$ cat src/rtl/fib_step.sv
// Expected-term generator: holds the last two Fibonacci terms, WIDTH-bit wrapping.
module fib_step #(
  parameter int WIDTH = 32
) (
  input  logic             clk,
  input  logic             rst,
  input  logic             load,
  input  logic             advance,
  output logic [WIDTH-1:0] exp_cur
);

  localparam logic [WIDTH-1:0] ONE = {{(WIDTH-1){1'b0}}, 1'b1};

  logic [WIDTH-1:0] exp_prev;

  always_ff @(posedge clk) begin
    if (rst || load) begin
      exp_prev <= '0;
      exp_cur  <= ONE;
    end else if (advance) begin
      exp_prev <= exp_cur;
      exp_cur  <= exp_cur + exp_prev;
    end
  end

endmodule

$ cat config.mk
export PLATFORM = ihp-sg13g2
export DESIGN_NAME = fib_step
export DESIGN_NICKNAME = d
export VERILOG_FILES = /design/src/rtl/fib_step.sv
export SDC_FILE = /design/constraint.sdc
export NUM_CORES = 1
export LEC_CHECK = 0
export BUFFER_PORTS_ARGS = -buffer_cell sg13g2_buf_2
export CAP_MARGIN = 30
export CORE_MARGIN = 20
export CORE_UTILIZATION = 60
export CTS_CLUSTER_DIAMETER = 200
export DETAILED_ROUTE_END_ITERATION = 16
export PLACE_DENSITY = 0.86
export SETUP_SLACK_MARGIN = 0.02
export SYNTH_ARGS = -nofsm -noshare
export SYNTH_HDL_FRONTEND = slang
export SYNTH_SLANG_ARGS = --single-unit
$ cat constraint.sdc
create_clock -name clk -period 4.1 [get_ports clk]
set_clock_uncertainty 0.2 [all_clocks]
set_input_delay 1.025 -clock clk [delete_from_list [all_inputs] [get_ports clk]]
set_output_delay 1.025 -clock clk [all_outputs]
set_load 0.03 [all_outputs]
==> summary.md, run 1 <==
| Metric | Value |
|---|---|
| Status | `finished, violations left` |
| Failing checks | `fanout limit` |
| Synth warn | `1` |
| Mean Syn Cell Area | `around 14 um2` |
| Crit path max-delay family | `compound AO/OA/AOI/OAI gates` |
| Worst min-delay path class | `flip-flop to flip-flop` |
| Combinational family with the most area after synthesis | `simple AND/OR/NAND/NOR gates` |
| Crit path kind | `flip-flop to flip-flop` |
| Root Buffer | `buf_4` |
| Max-fanout violation count | `1` |
| CTS Buffer Depth | `2` |
| Post-route minimum period | `between 2 and 2.5 ns` |
| CTS Buf Count | `17` |
| Site Rows | `29` |
| Relative slew slack | `about 83%` |
| Seq cells post-synth | `64` |
| Die H | `about 150 um` |
| Vias | `3846` |
| R2r endpoint | `exp_cur[27]$_SDFFE_PP0P_` |
| Max Fanout on Critical Path | `6` |
| Core ar. | `12470 um2` |
| Initial antenna violation count | `0` |
| R2R Setup Slk | `1.67 ns` |
| Crit. End Element | `flip-flop` |
| Worst flop-to-flop path startpoint | `exp_prev[9]$_SDFFE_PP0P_` |
| Worst EP arrival | `between 2 and 2.5 ns` |
| Post-place setup slack | `between 1 and 1.5 ns` |
| Vias per inst | `5.792` |
| Max Cap Viol | `0` |
| End of the worst hold path | `exp_prev[31]$_SDFFE_PP0P_` |
| Final hold vios | `0` |
| Worst hold path depth | `2` |
| Final setup viols | `0` |
| Setup TNS | `0 ns` |
| First-pass GRT wire length | `22260 um` |
| Post-Syn Area | `7806 um2` |
| Hold buffers post-CTS | `0` |
| ANT nets after route | `0` |
| # clock sinks | `64` |
| # Taps | `0` |
| CP Cell Sequence | `nor2_1 -> nor4_2 -> nand4_1 -> o21ai_1 -> nand4_1 -> a21o_1 -> a21oi_2 -> a21o_2 -> a221oi_1 -> or3_1 -> a21o_1 -> mux2_1` |
| Non-Filler Instances | `664` |
| Gr ovfl total | `0` |
| Post-CTS Resized | `0` |
| Number of setup buffers added after CTS | `0` |
| Total GRT Usage | `roughly 8%` |
| Compound-Gate Fraction of Synth Area | `between 10% and 20%` |
| # DRC | `0` |
| H-tree depth | `4` |
| Die span in x | `approximately 150 um` |
| Detailed Place HPWL | `slightly above 10000 um` |
| Area growth from synthesis to layout | `13.02%` |
| Clock Latency Late Sink | `between 0.3 and 0.4 ns` |
| Crit path buffers/inverters | `0` |
| Worst Min Path Start | `exp_prev[31]$_SDFFE_PP0P_` |
| Register area share after synthesis | `between 40% and 50%` |
| Layout cell share with drive strength beyond 1 | `roughly 8.4%` |
| I/O pins | `36` |
| Vias in the first global route | `between 3000 and 4000` |
| Pleak | `~260 nW` |
| RSZ-0062 raised after global routing | `no` |
| RePlAce Congestion | `between 0.4 and 0.5` |
| Most frequent cells in the layout | `nand2_1 (112), nor2_1 (72), dfrbpq_1 (64), tiehi (64), a21oi_1 (54)` |
| Worst-margin pin slew | `around 0.43 ns` |
| Dominant synthesized flop cell | `dfrbpq_1` |
| Diode count | `0` |
| PnR worst setup slack | `~1.7 ns` |
| IO Port Bufs | `35` |
| Starting Density | `62.59%` |
| Layout fillers | `618` |
| Final Cycle Share | `~59%` |
| Fmax | `0.4116 GHz` |
| Post-synth top area share | `between 40% and 50%` |
| Most common cell after layout, fill and taps aside | `nand2_1` |
| 1st-iter DRT viols | `between 300 and 400` |
| FF-to-FF path depth | `12` |
| Drt total wl | `around 13000 um` |
| Mux share of post-synthesis cell area | `under 10%` |
| Slowest CP cell | `o21ai_1` |
| PD cells | `roughly 150 nW/um2` |
| XOR/XNOR share of the synthesized area | `a little over a tenth` |
| Drt pass-1 iters | `4` |
| CTS tree | `built` |
| Largest area contributor in the netlist | `dfrbpq_1` |
| Largest net degree at the start of global routing | `17` |
| Avg WL per Cell | `20.19 um` |
| DIE AREA | `around 24000 um2` |
| CP Launch Type | `flip-flop` |
| Number of instances in the placed design | `647` |
| Clock Pin Slew Worst Setup and Hold Paths | `0.03 ns` |
| Synth cell types | `31` |
| Max rail drop VDD | `approximately 0.0032 V` |
| Simple-Gate Fraction of Synth Area | `between 20% and 30%` |
| Post-Syn Instances | `566` |
| Synth area leaders | `dfrbpq_1 (40%), nand2_1 (10%), xnor2_1 (6.9%)` |
| Max stage delay on crit path | `0.27 ns` |
| CP Data Required Time | `approximately 4.1 ns` |
| # nets final | `670` |
| Slew Viols, Final | `0` |
## flip-flops by register name (all words and copies together) (netlist names)
signal,cells
exp_prev,32
exp_cur,32
## stage by stage
| stage | hold WS [ns] | total power (W) | instance area (um2) | util (%) |
|---|---|---|---|---|
| 3_3_place_gp | 0.1055 | 0.0008831 | 8430 | 67.60 |
| 4_1_cts | 0.1269 | 0.001348 | 8822 | 70.74 |
| 5_1_grt | 0.1452 | 0.001374 | 8822 | 70.74 |
| 6_report | 0.1288 | 0.001338 | 8822 | 70.74 |
| 2_1_floorplan | 0.08781 | 0.0008745 | 8263 | - |
| 3_5_place_dp | 0.1182 | 0.0008841 | 8430 | 67.60 |
## how the worst max path moves through the flow
| stage | start | endpoint | slack (ns) | depth (start not counted) |
|---|---|---|---|---|
| 6_report | exp_prev[9]$_SDFFE_PP0P_ | exp_cur[27]$_SDFFE_PP0P_ | 1.67 | 12 |
| 5_1_grt | exp_cur[0]$_SDFFE_PP1P_ | exp_cur[31]$_SDFFE_PP0P_ | 1.48 | 12 |
| 4_1_cts | exp_prev[9]$_SDFFE_PP0P_ | exp_cur[27]$_SDFFE_PP0P_ | 1.70 | 12 |
| 3_5_place_dp | advance | exp_cur[9]$_SDFFE_PP0P_ | 1.47 | 10 |
| 3_3_place_gp | advance | exp_cur[9]$_SDFFE_PP0P_ | 1.52 | 10 |
| 2_1_floorplan | exp_cur[6]$_SDFFE_PP0P_ | exp_cur[27]$_SDFFE_PP0P_ | 1.87 | 13 |
## cells by family after synthesis
group / Yosys count
other: 1
DFF: 64
and+or+nand+nor: 269
muxes: 5
xor gates and xnor gates: 59
buffers and inverters: 62
AOI/OAI and AO/OA: 106
## metal layers
layer   wire length [um]  part of all wire (%)  vias up  global-route usage [%]
Metal4               467                   3.5        0                       0
Metal1                 -                     -     2043                       -
Metal5                 0                     0        -                       0
Metal3              5294                    39       99                   11.10
Metal2              7648                    57     1704                   22.19
## final cells by class
| cell class | count | area (um2) | share of cell area, % |
|---|---|---|---|
| repair buffers | 64 | 528.0 | 5.985 |
| inverters | 16 | 87.09 | 0.9872 |
| clock buffers | 17 | 391.9 | 4.443 |
| multi-input cells | 439 | 4215 | 47.78 |
| flip-flops and latches | 64 | 3135 | 35.54 |
| tie cells | 64 | 464.5 | 5.265 |
## worst reg2reg max path: stages (launching register included)
cell      delay, ns
dfrbpq_1       0.24
nor2_1         0.11
nor4_2         0.16
nand4_1        0.21
o21ai_1        0.27
nand4_1        0.17
a21o_1         0.17
a21oi_2        0.12
a21o_2         0.16
a221oi_1       0.10
or3_1          0.16
a21o_1         0.12
mux2_1         0.13
## Yosys cell counts (9+ instances only)
| cell | instances |
|---|---|
| nand2_1 | 112 |
| nor2_1 | 72 |
| dfrbpq_1 | 64 |
| a21oi_1 | 54 |
| buf_1 | 42 |
| xnor2_1 | 37 |
| xor2_1 | 22 |
| o21ai_1 | 21 |
| inv_1 | 16 |
| or2_1 | 15 |
| and2_1 | 14 |
| nand3_1 | 14 |
| a21o_1 | 13 |
| nor3_1 | 9 |
## power breakdown
| group | internal [W] | switching [W] |
|---|---|---|
| registers | 0.000844 | 0.000000571 |
| clock network | 0.000293 | 0.000168 |
| logic | 0.00000623 | 0.0000260 |
| total | 0.00114 | 0.000195 |
Power figures use the tool's default switching activity.
==> run 2, diff against run 1 <==
--- a/config.mk
+++ b/config.mk
@@ -8,10 +8,10 @@
 export BUFFER_PORTS_ARGS = -buffer_cell sg13g2_buf_2
 export CAP_MARGIN = 30
 export CORE_MARGIN = 20
-export CORE_UTILIZATION = 60
+export CORE_UTILIZATION = 55
 export CTS_CLUSTER_DIAMETER = 200
 export DETAILED_ROUTE_END_ITERATION = 16
-export PLACE_DENSITY = 0.86
+export PLACE_DENSITY = 0.83
 export SETUP_SLACK_MARGIN = 0.02
 export SYNTH_ARGS = -nofsm -noshare
 export SYNTH_HDL_FRONTEND = slang
==> constraint.sdc (replaced) <==
create_clock -name clk -period 2.1 [get_ports clk]
set_clock_uncertainty 0.2 [all_clocks]
set_input_delay 0.525 -clock clk [delete_from_list [all_inputs] [get_ports clk]]
set_output_delay 0.525 -clock clk [all_outputs]
set_load 0.03 [all_outputs]
==> run 2 against run 1 <==
The flow finishes with violations (fanout limit, setup timing). Wire length grew 27%. Combinational power rose by 120%. First-iteration DRC count increased by 23%. Global-route usage increased by 1.1 points. Largest cell class unchanged. Largest power group unchanged.
==> summary.md, run 2 (same netlist as run 1, synthesis figures left out) <==
| Metric | Value |
|---|---|
| Status | `finished, violations left` |
| Failing checks | `fanout limit, setup timing` |
| Worst min-delay path class | `flip-flop to flip-flop` |
| Post-place setup slack | `-0.1647 ns` |
| Pleak | `277.6 nW` |
| Hold Slack | `0.1108 ns` |
| CP Data Required Time | `~2.1 ns` |
| Max-fanout violation count | `1` |
| RSZ-0062 raised after global routing | `yes` |
| Max rail drop VDD | `around 0.006 V` |
| CTS tree | `built` |
| Max Cap Viol | `0` |
| Clock Latency Late Sink | `approximately 0.34 ns` |
| CP Launch Type | `flip-flop` |
| Drt total wl | `17020 um` |
| H-tree depth | `4` |
| 1st-iter DRT viols | `approximately 420` |
| PnR worst setup slack | `-0.1868 ns` |
| Gr ovfl total | `0` |
| Diode count | `0` |
| Post-route minimum period | `roughly 2.3 ns` |
| Root Buffer | `buf_4` |
| Largest net degree at the start of global routing | `17` |
| Starting Density | `58.06%` |
| R2R Setup Slk | `-0.19 ns` |
| Slowest CP cell | `nor4_2` |
| Max Fanout on Critical Path | `3` |
| # clock sinks | `between 60 and 70` |
| Vias | `around 4600` |
| Initial antenna violation count | `0` |
| Most frequent cells in the layout | `buf_1 (121), nand2_1 (110), nor2_1 (64), tiehi (64), buf_2 (57)` |
| First-pass GRT wire length | `27100 um` |
| Detailed Place HPWL | `11540 um` |
| Vias per inst | `a little under 6` |
| ANT nets after route | `0` |
| Crit. End Element | `flip-flop` |
| Die span in x | `roughly 160 um` |
| Biggest regs | `exp_cur (32), exp_prev (32)` |
| Max stage delay on crit path | `0.21 ns` |
| Drt pass-1 iters | `5` |
| Finished Cell Area | `around 10000 um2` |
| RePlAce Congestion | `around 0.5` |
| Crit path top cell by count | `buf_1` |
| Core ar. | `13440 um2` |
| Final Cycle Share | `108.9%` |
| Layout cell share with drive strength beyond 1 | `between 15 and 20%` |
| Register area | `approximately 3200 um2` |
| Area after DPL | `~8800 um2` |
| Die H | `159.1 um` |
| Site Rows | `30` |
| IO Port Bufs | `35` |
| # nets final | `774` |
| Clock Pin Slew Worst Setup and Hold Paths | `~0.040 ns` |
| PD cells | `~280 nW/um2` |
| Relative slew slack | `between 80% and 90%` |
| Area occupied by multi-input gates | `roughly 4400 um2` |
| # DRC | `0` |
| Crit path kind | `flip-flop to flip-flop` |
| Final setup viols | `12` |
| Avg WL per Cell | `roughly 22 um` |
| CTS Buf Count | `17` |
| Fmax | `approximately 0.44 GHz` |
| I/O pins | `36` |
| Vias in the first global route | `between 4000 and 5000` |
| Area growth from synthesis to layout | `28.22%` |
| Layout fillers | `~580` |
| Final hold vios | `0` |
| Most common cell after layout, fill and taps aside | `buf_1` |
| Worst EP arrival | `between 2 and 2.5 ns` |
| Total GRT Usage | `a little under a tenth` |
| Slew Viols, Final | `0` |
| Worst-margin pin slew | `~0.37 ns` |
| CP Cell Sequence | `a22oi_1 -> nor4_1 -> nor4_2 -> nand2b_1 -> o21ai_1 -> buf_1 -> buf_1 -> buf_1 -> buf_1 -> buf_1 -> buf_1 -> buf_1 -> buf_1 -> buf_1 -> buf_1 -> a21oi_2 -> nor3_2 -> xnor2_1 -> nor2_1` |
| DIE AREA | `25320 um2` |
| # Taps | `0` |
| CTS Buffer Depth | `2` |
-- run 2: cell types whose count changed in the layout (fill, tap and decap cells not counted), sizes merged --
cell / before / now
buf: 81 / 200
-- run 2: path summary, 6_finish.rpt --
path	from	endpoint	cells after the start
max reg2reg	exp_cur[20]$_SDFFE_PP0P_	exp_cur[23]$_SDFFE_PP0P_	19
min	exp_prev[31]$_SDFFE_PP0P_	exp_prev[31]$_SDFFE_PP0P_	2
min reg2reg	exp_prev[31]$_SDFFE_PP0P_	exp_prev[31]$_SDFFE_PP0P_	2
max	exp_cur[20]$_SDFFE_PP0P_	exp_cur[23]$_SDFFE_PP0P_	19
-- run 2: what timing repair did --
action	CTS	global route
hold buffers	0	0
setup buffers	49	19
setup endpoints to repair	14	20
pin swaps	20	46
gates resized for setup	25	33
-- run 2: critical path, delay by kind of cell (launching register included) --
family / cells / cell delay (ns)
compound gates: 3 / 0.36
simple gates: 5 / 0.57
flops: 1 / 0.20
buf+inv: 10 / 0.70
xor+xnor: 1 / 0.13
-- run 2: power by group --
part	internal [W]	switching [W]	total, W
combinational	0.0000157	0.0000554	0.0000712
sequential	0.00165	0.000000544	0.00165
clock	0.000654	0.000383	0.00104
-- run 2: area by class of cell --
class,instances,share of cell area (%)
Inverter,16,0.8702
Clock buffer,32,5.004
Multi-Input combinational cell,439,43.93
Tie cell,64,4.641
Timing Repair Buffer,168,14.03
Sequential cell,64,31.53
-- run 2: routing by layer --
metal	routed length, um	vias to the layer above	track usage, %
Metal2	9241	2109	25.25
Metal5	65	-	0
Metal1	-	2276	-
Metal4	1403	7	0.7653
Metal3	6312	234	12.03
-- run 2: stage by stage --
step           std cells  power [W]  utilization, %  TNS (ns)
2_1_floorplan        629   0.001708               -  -0.06802
3_3_place_gp         693   0.001730           65.53  -0.05683
3_5_place_dp         693   0.001731           65.53   -0.4890
4_1_cts              772   0.002763           72.73   -0.2510
5_1_grt              783   0.002838           74.44    -3.442
6_report             783   0.002756           74.44    -1.341
